### src/rtl/wb_pkg.sv
// Shared encodings for the write-back stage: source selects, flag bit
// positions inside {N,Z,C,V}, and flag-group write-enable bit positions.
package wb_pkg;

  // Write-back source select (in_S_MXRB)
  localparam logic [1:0] SEL_ALU = 2'b00;
  localparam logic [1:0] SEL_MEM = 2'b01;
  localparam logic [1:0] SEL_PC  = 2'b10;
  localparam logic [1:0] SEL_FLG = 2'b11;

  // Bit positions inside the 4-bit {N,Z,C,V} flags word
  localparam int FLG_N = 3;
  localparam int FLG_Z = 2;
  localparam int FLG_C = 1;
  localparam int FLG_V = 0;

  // Bit positions inside in_W_RF
  localparam int WRF_NZ = 2;
  localparam int WRF_C  = 1;
  localparam int WRF_V  = 0;

endpackage

### src/rtl/regfile16x32.sv
// Architectural register file: one synchronous write port, two
// combinational read ports, every register cleared by the async reset.
// No register is hard-wired to zero.
module regfile16x32 #(
  parameter int DATA_W = 32,
  parameter int NREGS  = 16
) (
  input  logic                     CLK,
  input  logic                     RESET,
  input  logic                     we,
  input  logic [$clog2(NREGS)-1:0] waddr,
  input  logic [DATA_W-1:0]        wdata,
  input  logic [$clog2(NREGS)-1:0] raddr_a,
  input  logic [$clog2(NREGS)-1:0] raddr_b,
  output logic [DATA_W-1:0]        rdata_a,
  output logic [DATA_W-1:0]        rdata_b
);

  logic [DATA_W-1:0] regs [NREGS];

  // Register array: clear all entries on reset, otherwise single write port
  always_ff @(posedge CLK or negedge RESET) begin
    if (!RESET) begin
      for (int i = 0; i < NREGS; i++) begin
        regs[i] <= '0;
      end
    end else if (we) begin
      regs[waddr] <= wdata;
    end
  end

  // Raw reads of committed state; bypassing is the caller's concern
  always_comb begin
    rdata_a = regs[raddr_a];
    rdata_b = regs[raddr_b];
  end

endmodule

### src/rtl/wb_stage.sv
// Write-back stage: picks the write-back value, commits it to the register
// file, updates NZCV, counts retired instructions and feeds forwarding info
// and bypassed register reads back to decode/execute.
//
// Slot semantics: in_valid=1 marks a real instruction that retires on the
// next rising CLK; in_valid=0 is a bubble that touches no state. There is no
// back-pressure, so the stage has no ready signal.
module wb_stage
  import wb_pkg::*;
#(
  parameter int DATA_W = 32,
  parameter int NREGS  = 16
) (
  input  logic                     CLK,
  input  logic                     RESET,
  input  logic                     in_valid,
  input  logic [$clog2(NREGS)-1:0] in_WC,
  input  logic [DATA_W-1:0]        in_PC,
  input  logic [DATA_W-1:0]        in_PR,
  input  logic [DATA_W-1:0]        in_alu_res,
  input  logic [3:0]               in_flags,
  input  logic [1:0]               in_S_MXRB,
  input  logic                     in_W_RB,
  input  logic [2:0]               in_W_RF,
  input  logic [$clog2(NREGS)-1:0] rd_addr_a,
  input  logic [$clog2(NREGS)-1:0] rd_addr_b,
  output logic [DATA_W-1:0]        rd_data_a,
  output logic [DATA_W-1:0]        rd_data_b,
  output logic                     wb_we,
  output logic [$clog2(NREGS)-1:0] wb_addr,
  output logic [DATA_W-1:0]        wb_data,
  output logic [3:0]               flags_q,
  output logic [31:0]              retire_count
);

  logic [DATA_W-1:0] rf_rdata_a;
  logic [DATA_W-1:0] rf_rdata_b;
  logic [3:0]        flags_r;
  logic [31:0]       retire_q;

  // Write-back source mux and forwarding outputs
  always_comb begin
    wb_data = in_alu_res;
    case (in_S_MXRB)
      SEL_ALU: wb_data = in_alu_res;
      SEL_MEM: wb_data = in_PR;
      SEL_PC:  wb_data = in_PC;
      SEL_FLG: wb_data = {{(DATA_W-4){1'b0}}, in_flags};
      default: wb_data = in_alu_res;
    endcase
    wb_we   = in_valid & in_W_RB;
    wb_addr = in_WC;
  end

  regfile16x32 #(
    .DATA_W (DATA_W),
    .NREGS  (NREGS)
  ) u_rf (
    .CLK     (CLK),
    .RESET   (RESET),
    .we      (wb_we),
    .waddr   (in_WC),
    .wdata   (wb_data),
    .raddr_a (rd_addr_a),
    .raddr_b (rd_addr_b),
    .rdata_a (rf_rdata_a),
    .rdata_b (rf_rdata_b)
  );

  // Write-through bypass so decode sees this cycle's write with no gap
  always_comb begin
    rd_data_a = (wb_we && (rd_addr_a == in_WC)) ? wb_data : rf_rdata_a;
    rd_data_b = (wb_we && (rd_addr_b == in_WC)) ? wb_data : rf_rdata_b;
  end

  // Flags register: per-group enables, only for valid instructions
  always_ff @(posedge CLK or negedge RESET) begin
    if (!RESET) begin
      flags_r <= 4'b0000;
    end else if (in_valid) begin
      if (in_W_RF[WRF_NZ]) begin
        flags_r[FLG_N] <= in_flags[FLG_N];
        flags_r[FLG_Z] <= in_flags[FLG_Z];
      end
      if (in_W_RF[WRF_C]) begin
        flags_r[FLG_C] <= in_flags[FLG_C];
      end
      if (in_W_RF[WRF_V]) begin
        flags_r[FLG_V] <= in_flags[FLG_V];
      end
    end
  end

  // Retired-instruction counter, wraps naturally at 2^32
  always_ff @(posedge CLK or negedge RESET) begin
    if (!RESET) begin
      retire_q <= 32'd0;
    end else if (in_valid) begin
      retire_q <= retire_q + 32'd1;
    end
  end

  assign flags_q      = flags_r;
  assign retire_count = retire_q;

endmodule

### config.mk
export PLATFORM = ihp-sg13g2
export DESIGN_NAME = wb_stage
export DESIGN_NICKNAME = d
export VERILOG_FILES = /design/src/rtl/wb_pkg.sv /design/src/rtl/regfile16x32.sv /design/src/rtl/wb_stage.sv
export SDC_FILE = /design/constraint.sdc
export NUM_CORES = 1
export LEC_CHECK = 0
export ABC_AREA = 0
export BUFFER_PORTS_ARGS = -buffer_cell sg13g2_buf_2
export CELL_PAD_IN_SITES_DETAIL_PLACEMENT = 1
export CELL_PAD_IN_SITES_GLOBAL_PLACEMENT = 2
export CORE_UTILIZATION = 45
export DETAILED_ROUTE_END_ITERATION = 16
export PLACE_DENSITY = 0.82
export SETUP_SLACK_MARGIN = 0.4
export SYNTH_ARGS = -nofsm -noshare
export SYNTH_HDL_FRONTEND = slang
export SYNTH_SLANG_ARGS = --single-unit
### constraint.sdc
create_clock -name CLK -period 1.5 [get_ports CLK]
set_input_delay 0.15 -clock CLK [delete_from_list [all_inputs] [get_ports CLK]]
set_output_delay 0.15 -clock CLK [all_outputs]
set_load 0.005 [all_outputs]
==> results of run 1 <==
==> per-layer routing <==
metal / vias to the layer above / wire length, um
Metal5: - / 49
Metal4: 6 / 4870
Metal3: 654 / 64400
Metal2: 12300 / 81600
Metal1: 11800 / -
==> layout make-up <==
type	count	share of cell area
sequential	548	0.392
multi-input combinational	1743	0.364
timing repair buffer	1033	0.175
clock buffer	97	0.0629
inverter	36	0.00651
clock inverter	1	0.000156
==> state kept, by name, indices dropped and copies added, names as in the netlist <==
name and flops:
retire_count 32, flags_q 4, u_rf.regs 512
==> power groups by stage <==
stage	Combinational [W]	Clock (W)	Sequential, W
2_1_floorplan	0.00438	0	0.0239
5_1_grt	0.00754	0.0146	0.0248
3_3_place_gp	0.00598	0	0.0243
4_1_cts	0.00671	0.0141	0.0245
6_report	0.00699	0.0141	0.0246
3_5_place_dp	0.00625	0	0.0245
==> cells in the mapped netlist (all sizes together) (5+ instances only) <==
library cell and number:
buf 308, nor2 5, mux4 256, nand4 9, xnor2 27, dfrbpq 548
or3 11, and2 6, a22oi 28, nor4 5, o21ai 512, nand2b 10
nand2 529, mux2 292, inv 36, xor2 13, nand3 19, and4 5
==> cells by family (layout without fill, tap and decap cells) <==
logic type / count (synthesis) / after routing / synth area share
compound gates: 540 / 540 / 0.0855
xor+xnor: 40 / 40 / 0.0100
buf+inv: 344 / 1167 / 0.0978
flops: 548 / 548 / 0.464
mux: 548 / 548 / 0.260
simple gates: 615 / 615 / 0.0831
==> path summary, 6_finish.rpt <==
check | start | endpoint | slack (ps) | cells past startpoint
setup / recovery | u_rf.regs[5]$_DFFE_PN0P_ | rd_data_a[5] | 50 | 5
hold / removal | in_W_RF[2] | flags_q[3]$_DFFE_PN0P_ | 100 | 3
setup reg to reg | retire_count[5]$_DFFE_PN0P_ | retire_count[12]$_DFFE_PN0P_ | 280 | 9
hold reg to reg | retire_count[31]$_DFFE_PN0P_ | retire_count[31]$_DFFE_PN0P_ | 280 | 1
max in group asynchronous | RESET | u_rf.regs[195]$_DFFE_PN0P_ | 640 | 5
min in group asynchronous | RESET | u_rf.regs[431]$_DFFE_PN0P_ | 280 | 2
==> worst register-to-register path: cells and delay by family (launching register included) <==
kind | cells | stage delay [ps]
XOR/XNOR | 1 | 110
buffers and inverters | 5 | 420
AND/OR/NAND/NOR | 3 | 390
flip-flops | 1 | 180
==> metrics by stage <==
step	setup WS [ps]	hold slack, ps
floorplan	392	247
global placement	-53.2	270
detailed placement	-60.1	282
CTS	28.6	12.1
global route	-43.5	45.0
finish	52.8	100
==> timing repair <==
| item | 4_1_cts | 5_1_grt |
|---|---|---|
| resized for setup | 375 | 176 |
| setup endpoints to repair | 121 | 168 |
| endpoints found under the hold margin | 4 | 1 |
| hold buffers | 5 | 1 |
| pin swaps | 32 | 49 |
| setup buffers | 99 | 61 |
==> metrics, run 1 <==
multi-input logic area=0.0255 mm^2; Layout Utilization=0.550; Post-Syn Nets=2756; initial antenna violation count=0; Main synth FF type=dfrbpq_1; Most common cell on crit path=mux2_1; ANT cells=0; DIE AREA=0.155 mm^2; Initial Util=0.455; synth top area cells=dfrbpq_1 (46%), mux4_1 (17%), mux2_1 (9.2%); Area Growth Syn to Fin=20.8%; Well Taps=0; Final Power=0.0457 W; max-fanout violation count=1; Net Sw Frac=0.200; Synth Register Bits=548; Metal2 global-route usage=0.305; CTS H-tree depth=4; Worst setup SP type=flop; via count=24800; period utilization=0.965; Warnings, synthesis=1; Gate power share=0.153; design area=0.0700 mm^2; I/O pin cnt=258; core area=0.127 mm^2; ratio of cells with drive above 1 in the final layout=0.320; RSZ-0062 raised after global routing=true; arrival time of the worst setup path=1300 ps; GR Overflow Total=0; Buf/Inv on CP=1; Max Buffers Root-to-Sink=3; slowest cell on the critical path=mux4_1; Starting DRT DRC Count=1469; Power per Cell Area=654 mW/mm^2; Max VDD drop=0.0163 V; Synth area leader=dfrbpq_1; hpwl dp=113 mm; placed cells=3194; crit-path cells=mux4_1 -> mux2_1 -> mux2_2 -> mux2_1 -> buf_2; syn_area_per_cell=22.0 um^2; Routed WL per cell=43.6 um; Mapped Cells=2635; CTS tree=built; status=finished with violations; vias in the first global route=25700; Remaining DRCs=0; Worst slew margin=0.893; vias per cell=7.16; final max-slew violation count=0; CTS root buffer=buf_16; Final Hold Fails=0; FILL cells=7500; Worst setup EP type=output port; largest net degree at the start of global routing=17; NumNets Final=3569; total track usage=0.122; Clock Sinks=548; final setup fails=0; critical path class=flop to output port; commonest non-fill, non-tap cells in the layout=nand2_1 (526), o21ai_1 (512), buf_1 (391); Die X=394 um; Pre-antenna DRT Iters=5; Non-Filler Instances=3458; Reg clk slew, reported paths=30 ps; critical path's top delay family=multiplexers; achievable clock frequency=0.691 GHz; sw power=0.00916 W; Final GP Congestion=0.526; power share of the sequential group=0.538; first-pass GRT wire length=216 mm; TritonCTS buffer count=86; clock network fraction of total power=0.309; number of port buffers=257; Die Span Y=394 um; Max FO, Critical Path=3; WL final=151 mm; Placed Area=0.0619 mm^2; Pint=0.0366 W; row count=94; max_cap viols=0; Leak=3900 nW; Netlist cell types=33; Slew @ Worst Pin=267 ps; share of the synthesized area in the top cell type=0.464; Required @ worst endpoint=1350 ps; commonest non-fill, non-tap cell in the layout=nand2_1; failing checks=fanout limit; Metal3 global-route usage=0.191; Final ANT Viol Nets=0; global routing's busiest layer=Metal2; HP Class=input pin to flop; Total Neg Setup Slack=0 ps; crit path time final=1450 ps; worst clock skew=2.94 ps; Clk Latency, worst-skew pair=350 ps; sequential fraction of the synthesis area=0.464; Largest stage delay, worst path=200 ps; Synth Cell Area=0.0579 mm^2; GR Util Metal4=0.00265; Seq. cell area=0.0274 mm^2
Note: power is estimated with default switching activity, not from simulation.
==> run 2, diff against run 1 <==
==> constraint.sdc (replaced) <==
create_clock -name CLK -period 1.75 [get_ports CLK]
set_input_delay 0.175 -clock CLK [delete_from_list [all_inputs] [get_ports CLK]]
set_output_delay 0.175 -clock CLK [all_outputs]
set_load 0.005 [all_outputs]
==> metrics, run 2 (synthesis gave the netlist of run 1 again) <==
Reg clk slew, reported paths=30 ps (about the same); Metal2 WL=79.2 mm (was 81.6 mm); achievable clock frequency=0.690 GHz; Initial Util=0.455 (unchanged); max_cap viols=0 (unchanged); Metal2 global-route usage=0.299 (was 0.305); critical path class=flop to output port (unchanged); Worst setup EP type=output port (unchanged); number of port buffers=257 (unchanged); total track usage=0.119 (was 0.122); GR Overflow Total=0 (unchanged); TritonCTS buffer count=86 (unchanged); Reg with most FFs=u_rf.regs (unchanged); RSZ-0062 raised after global routing=true (unchanged); largest net degree at the start of global routing=17 (unchanged); commonest non-fill, non-tap cell in the layout=nand2_1 (unchanged); FF-to-FF path depth=5 (was 9); FF-to-FF setup slack=510 ps (was 280 ps); Routed WL per cell=43.2 um (was 43.6 um); Reg-to-Reg Start=retire_count[3]$_DFFE_PN0P_ (was retire_count[5]$_DFFE_PN0P_); final max-slew violation count=0 (unchanged); CTS tree=built (unchanged); max-fanout violation count=1 (unchanged); core area=0.127 mm^2 (unchanged); Final Power=0.0388 W (was 0.0457 W); hold path depth=3 (unchanged); GR Util Metal4=0.00338 (was 0.00265); crit path time final=1450 ps; global routing's busiest layer=Metal2 (unchanged); period utilization=0.828; DIE AREA=0.155 mm^2 (unchanged); Starting DRT DRC Count=1416 (was 1469); Clk Latency, worst-skew pair=340 ps (was 350 ps); hpwl dp=111 mm (was 113 mm); Final ANT Viol Nets=0 (unchanged); CTS H-tree depth=4 (unchanged); Largest register FFs=512 (unchanged); Remaining DRCs=0 (unchanged); Area Growth Syn to Fin=17.4% (was 20.8%); initial antenna violation count=4 (was 0); Die X=394 um (unchanged); Die Span Y=394 um (unchanged); via count=24500 (was 24800); arrival time of the worst setup path=1270 ps (was 1300 ps); Metal4 WL=5.07 mm (was 4.87 mm); Max Buffers Root-to-Sink=3 (unchanged); worst clock skew=1.65 ps (was 2.94 ps); vias per cell=7.25 (was 7.16); ratio of cells with drive above 1 in the final layout=0.296 (was 0.320); first-pass GRT wire length=211 mm (was 216 mm); Worst setup SP type=flop (unchanged); Max FO, Critical Path=3 (unchanged); Pre-antenna DRT Iters=5 (unchanged); ANT cells=0 (unchanged); HP Class=input pin to flop (unchanged); vias in the first global route=25300 (was 25700); I/O pin cnt=258 (unchanged); Slew @ Worst Pin=321 ps (was 267 ps); row count=94 (unchanged); hold path start=in_W_RF[0] (was in_W_RF[2]); WL Metal3=61.5 mm (was 64.4 mm); Clock Sinks=548 (unchanged); final setup fails=0 (unchanged); Power per Cell Area=571 mW/mm^2 (was 654 mW/mm^2); RR Endpoint=retire_count[24]$_DFFE_PN0P_ (was retire_count[12]$_DFFE_PN0P_); Required @ worst endpoint=1570 ps (was 1350 ps); NumNets Final=3483 (was 3569); CTS root buffer=buf_16 (unchanged); Worst Hold End=flags_q[0]$_DFFE_PN0P_ (was flags_q[3]$_DFFE_PN0P_); Metal3 global-route usage=0.183 (was 0.191); WL final=146 mm (was 151 mm); Setup WS post-layout=300 ps (was 52.8 ps); Final GP Congestion=0.509 (was 0.526); Worst slew margin=0.872 (was 0.893); Leak=3980 nW (was 3900 nW); failing checks=fanout limit (unchanged); dpl ws=-107 ps (was -60.1 ps); commonest non-fill, non-tap cells in the layout=nand2_1 (529), o21ai_1 (512), buf_1 (401) (was nand2_1 (526), o21ai_1 (512), buf_1 (391)); Max VDD drop=0.0117 V (was 0.0163 V); Final Hold Fails=0 (unchanged); Layout Utilization=0.534 (was 0.550); status=finished with violations (unchanged); Well Taps=0 (unchanged); WHS=86.6 ps (was 100 ps)
==> run 2: cell count changes in the layout (fill, tap and decap cells not counted), moves of 4 or more <==
cell	before	now
buf_1	391	401
buf_16	123	119
buf_8	150	98
mux2_2	20	14
buf_4	73	69
dfrbpq_2	300	305
mux2_1	272	278
inv_1	6	13
dfrbpq_1	248	243
buf_2	387	353
inv_8	15	0
inv_2	10	21
==> run 2: routing by layer <==
layer   part of all wire  up-vias
Metal1                 -    11700
Metal2              0.54    12100
Metal3              0.42      641
Metal4             0.035        5
Metal5           0.00011        -
==> run 2: stage by stage <==
step / instance area (um^2) / instances / setup TNS (ps)
2_1_floorplan: 57900 / 2635 / 0
3_3_place_gp: 60600 / 3151 / 0
3_5_place_dp: 60600 / 3153 / -209
4_1_cts: 67200 / 3321 / 0
5_1_grt: 68000 / 3372 / 0
6_report: 68000 / 3372 / 0
==> run 2: critical path: stages, from the launching register on <==
cell,delay [ps]
dfrbpq_2,200
mux4_1,210
mux2_1,140
mux2_2,180
mux2_1,130
buf_2,80
==> run 2: worst max-delay path by stage <==
stage                     to                       start  cells past startpoint  slack (ps)
3_3_place_gp   rd_data_b[15]                rd_addr_b[0]                      9          60
4_1_cts         rd_data_b[8]  u_rf.regs[200]$_DFFE_PN0P_                      5         260
5_1_grt        rd_data_b[22]  u_rf.regs[150]$_DFFE_PN0P_                      5         170
2_1_floorplan   rd_data_b[0]                rd_addr_b[0]                      6         580
3_5_place_dp    rd_data_a[6]                rd_addr_a[1]                      9        -110
6_report       rd_data_a[11]  u_rf.regs[171]$_DFFE_PN0P_                      5         300
==> run 2: timing repair <==
action                     4_1_cts  5_1_grt
setup endpoints to repair       77       83
hold buffers                     4        0
hold endpoints to repair         4        0
gates resized for setup        378      120
setup buffers                   66       51
pin swaps                       13       10
==> run 2: cell type report <==
cell class	instances	area [um^2]
clock buffers	97	4400
clock inverters	1	10.9
fillers	7609	59200
inverters	36	269
multi-input cells	1743	25400
flip-flops and latches	548	27400
repair buffers	947	10500
==> run 2: power by group <==
group | internal, W | switching, W | total, W
combinational | 0.00315 | 0.00248 | 0.00564
sequential | 0.0199 | 0.00114 | 0.0211
clock | 0.00805 | 0.00402 | 0.0121
==> run 3, diff against run 2 <==
--- a/config.mk
+++ b/config.mk
@@ -5,11 +5,11 @@
 export SDC_FILE = /design/constraint.sdc
 export NUM_CORES = 1
 export LEC_CHECK = 0
-export ABC_AREA = 0
+export ABC_AREA = 1
 export BUFFER_PORTS_ARGS = -buffer_cell sg13g2_buf_2
 export CELL_PAD_IN_SITES_DETAIL_PLACEMENT = 1
 export CELL_PAD_IN_SITES_GLOBAL_PLACEMENT = 2
-export CORE_UTILIZATION = 45
+export CORE_UTILIZATION = 39
 export DETAILED_ROUTE_END_ITERATION = 16
 export PLACE_DENSITY = 0.82
 export SETUP_SLACK_MARGIN = 0.4
==> constraint.sdc (replaced) <==
create_clock -name CLK -period 1.4 [get_ports CLK]
set_input_delay 0.14 -clock CLK [delete_from_list [all_inputs] [get_ports CLK]]
set_output_delay 0.14 -clock CLK [all_outputs]
set_load 0.005 [all_outputs]
==> metrics, run 3 <==
max-fanout violation count=1 (unchanged); synth top area cells=dfrbpq_1 (47%), a21oi_1 (17%), o21ai_1 (8.8%) (was dfrbpq_1 (46%), mux4_1 (17%), mux2_1 (9.2%)); ANT cells=0 (unchanged); RSZ-0062 raised after global routing=true (unchanged); failing checks=fanout limit, setup timing (was fanout limit); Worst setup EP type=flop (was output port); number of port buffers=257 (unchanged); initial antenna violation count=0 (was 4); Synth Register Bits=548 (unchanged); max_cap viols=0 (unchanged); DIE AREA=0.175 mm^2 (was 0.155 mm^2); slowest cell on the critical path=dfrbpq_2 (was mux4_1); crit-path cells=buf_1 -> buf_1 -> buf_1 -> buf_1 -> buf_1 -> buf_1 -> buf_1 -> buf_1 -> buf_1 -> buf_1 -> buf_1 -> buf_1 -> buf_1 -> buf_1 -> buf_1 -> buf_1 -> nor2_1 -> a21oi_1 (was mux4_1 -> mux2_1 -> mux2_2 -> mux2_1 -> buf_2); Max Buffers Root-to-Sink=3 (unchanged); ratio of cells with drive above 1 in the final layout=0.325 (was 0.296); Synth Cell Area=0.0573 mm^2 (was 0.0579 mm^2); final max-slew violation count=0 (unchanged); Area Growth Syn to Fin=45.4% (was 17.4%); Reg with most FFs=u_rf.regs (unchanged); crit path time final=1720 ps; critical path class=flop to flop (was flop to output port); commonest non-fill, non-tap cells in the layout=a21oi_1 (914), o21ai_1 (553), buf_1 (540) (was nand2_1 (529), o21ai_1 (512), buf_1 (401)); Largest stage delay, worst path=200 ps (was 210 ps); Warnings, synthesis=1 (unchanged); Post-Syn Nets=4330 (was 2756); FF-to-FF setup slack=-320 ps (was 510 ps); Metal2 WL=106 mm (was 79.2 mm); Netlist cell types=28 (was 33); status=finished with violations (unchanged); hpwl dp=147 mm (was 111 mm); Most common cell on crit path=buf_1 (was mux2_1); WL final=202 mm (was 146 mm); Pre-antenna DRT Iters=4 (was 5); Max FO, Critical Path=2 (was 3); Well Taps=0 (unchanged); commonest non-fill, non-tap cell in the layout=a21oi_1 (was nand2_1); Die Span Y=418 um (was 394 um); Die X=418 um (was 394 um); Clk Latency, worst-skew pair=340 ps (about the same); via count=36000 (was 24500); Final ANT Viol Nets=0 (unchanged); crit path from=u_rf.regs[356]$_DFFE_PN0P_ (was u_rf.regs[171]$_DFFE_PN0P_); Post-synth top cells=a21oi_1 (1055), nor2_1 (554), o21ai_1 (553), dfrbpq_1 (548), buf_1 (428) (was dfrbpq_1 (548), nand2_1 (529), o21ai_1 (512), mux2_1 (292), mux4_1 (256)); total track usage=0.141 (was 0.119); max layer used=Metal5 (unchanged); final setup fails=71 (was 0); share of the synthesized area in the top cell type=0.469 (was 0.464); Synth area leader=dfrbpq_1 (unchanged); Metal4 WL=12.3 mm (was 5.07 mm); Largest register FFs=512 (unchanged); most instantiated library cell after synthesis=a21oi_1 (was dfrbpq_1); Routed WL per cell=37.4 um (was 43.2 um); core area=0.146 mm^2 (was 0.127 mm^2); CTS H-tree depth=4 (unchanged); Starting DRT DRC Count=2320 (was 1416); row count=101 (was 94); Placed Area=0.0705 mm^2 (was 0.0606 mm^2); CTS root buffer=buf_16 (unchanged); Required @ worst endpoint=1610 ps (was 1570 ps); Leak=4200 nW (was 3980 nW); Mapped Cells=4209 (was 2635); RR Endpoint=u_rf.regs[356]$_DFFE_PN0P_ (was retire_count[24]$_DFFE_PN0P_); achievable clock frequency=0.582 GHz; first-pass GRT wire length=287 mm (was 211 mm); Reg clk slew, reported paths=20 ps (was 30 ps); Power per Cell Area=645 mW/mm^2 (was 571 mW/mm^2); Initial Util=0.392 (was 0.455); WL Metal3=83.5 mm (was 61.5 mm); FILL cells=9642 (was 7609); Reg-to-Reg Start=u_rf.regs[356]$_DFFE_PN0P_ (was retire_count[3]$_DFFE_PN0P_); vias in the first global route=36100 (was 25300); arrival time of the worst setup path=1930 ps (was 1270 ps); HP Class=input pin to asynchronous set/reset pin (was input pin to flop); Worst setup SP type=flop (unchanged); Final Hold Fails=0 (unchanged); Final Power=0.0537 W (was 0.0388 W); vias per cell=6.65 (was 7.25); Slew @ Worst Pin=357 ps (was 321 ps); NumNets Final=5522 (was 3483); GR Overflow Total=0 (unchanged); Main synth FF type=dfrbpq_1 (unchanged); Clock Sinks=548 (unchanged); largest net degree at the start of global routing=17 (unchanged); Seq. cell area=0.0272 mm^2 (was 0.0274 mm^2); Setup WS post-layout=-318 ps (was 300 ps); WHS=126 ps (was 86.6 ps); CTS tree=built (unchanged); TritonCTS buffer count=86 (unchanged); Max VDD drop=0.0116 V (was 0.0117 V); worst clock skew=3.38 ps (was 1.65 ps); Worst slew margin=0.858 (was 0.872); design area=0.0833 mm^2 (was 0.0680 mm^2); FF-to-FF path depth=18 (was 5); multi-input logic area=0.0269 mm^2 (was 0.0254 mm^2); Final GP Congestion=0.535 (was 0.509); I/O pin cnt=258 (unchanged); Remaining DRCs=0 (unchanged); syn_area_per_cell=13.6 um^2 (was 22.0 um^2); period utilization=1.23; sequential fraction of the synthesis area=0.469 (was 0.464)
[run 3: changes by cell type in the layout (fill, tap and decap cells not counted), moves of 135 or more]
cell,previous run,this run
a21oi_1,0,914
nor2_1,5,517
nand2_1,529,229
mux2_1,278,8
mux4_1,256,0
buf_8,98,346
a21oi_2,0,141
buf_1,401,540
nand3_1,19,156
inv_1,13,148
[run 3: cell type report]
cell class              count  area share
repair buffers           1535       0.269
inverters                 318      0.0290
multi-input cells        2912       0.323
flip-flops and latches    548       0.326
clock inverters             1    0.000131
clock buffers              97      0.0528
[run 3: power by group]
| part | total [W] | switching (W) | internal (W) |
|---|---|---|---|
| clock | 0.0154 | 0.00532 | 0.0101 |
| combinational | 0.0102 | 0.00560 | 0.00464 |
| sequential | 0.0281 | 0.00194 | 0.0262 |
| total | 0.0537 | 0.0129 | 0.0409 |
[run 3: worst max-delay path by stage]
stage	endpoint	slack, ps
after global routing	u_rf.regs[356]$_DFFE_PN0P_	-420
after global placement	rd_data_b[21]	-240
final	u_rf.regs[356]$_DFFE_PN0P_	-320
after CTS	rd_data_a[25]	-210
after detailed placement	rd_data_a[29]	-450
after floorplan	retire_count[24]$_DFFE_PN0P_	-90
[run 3: kinds of logic (layout without fill, tap and decap cells)]
family | count (synthesis) | after routing | share of synthesized area
multiplexers | 8 | 8 | 0.00253
buffers and inverters | 749 | 1951 | 0.0857
AO/OA/AOI/OAI | 1708 | 1708 | 0.274
flip-flops | 548 | 548 | 0.469
AND/OR/NAND/NOR | 1170 | 1170 | 0.162
XOR/XNOR | 26 | 26 | 0.00659
[run 3: through the flow]
stage	utilization	TNS, ps	std cells	setup WS (ps)
final	0.570	-6720	5411	-318
after global routing	0.570	-14330	5411	-425
after CTS	0.547	-3920	5320	-214
after detailed placement	0.483	-45550	5057	-449
after global placement	0.482	-25000	5048	-245
after floorplan	-	-308	4209	-88.5
[run 3: per-layer routing]
metal   GRT usage  up-vias
Metal1          -    17100
Metal2      0.354    17600
Metal3      0.215     1331
Metal4     0.0102       16
Metal5          0        -
[run 3: repair_timing]
item,in CTS,in global routing
pin swaps,290,255
endpoints found under the setup margin,511,499
endpoints found under the hold margin,4,0
setup buffers,159,91
hold buffers,6,0
gates resized for setup,696,425
cloned,0,0
[run 3: critical path, delay by kind of cell, from the launching register on]
family | cells | cell delay (ps)
buf+inv | 16 | 1270
simple gates | 1 | 40
compound gates | 1 | 70
flops | 1 | 200
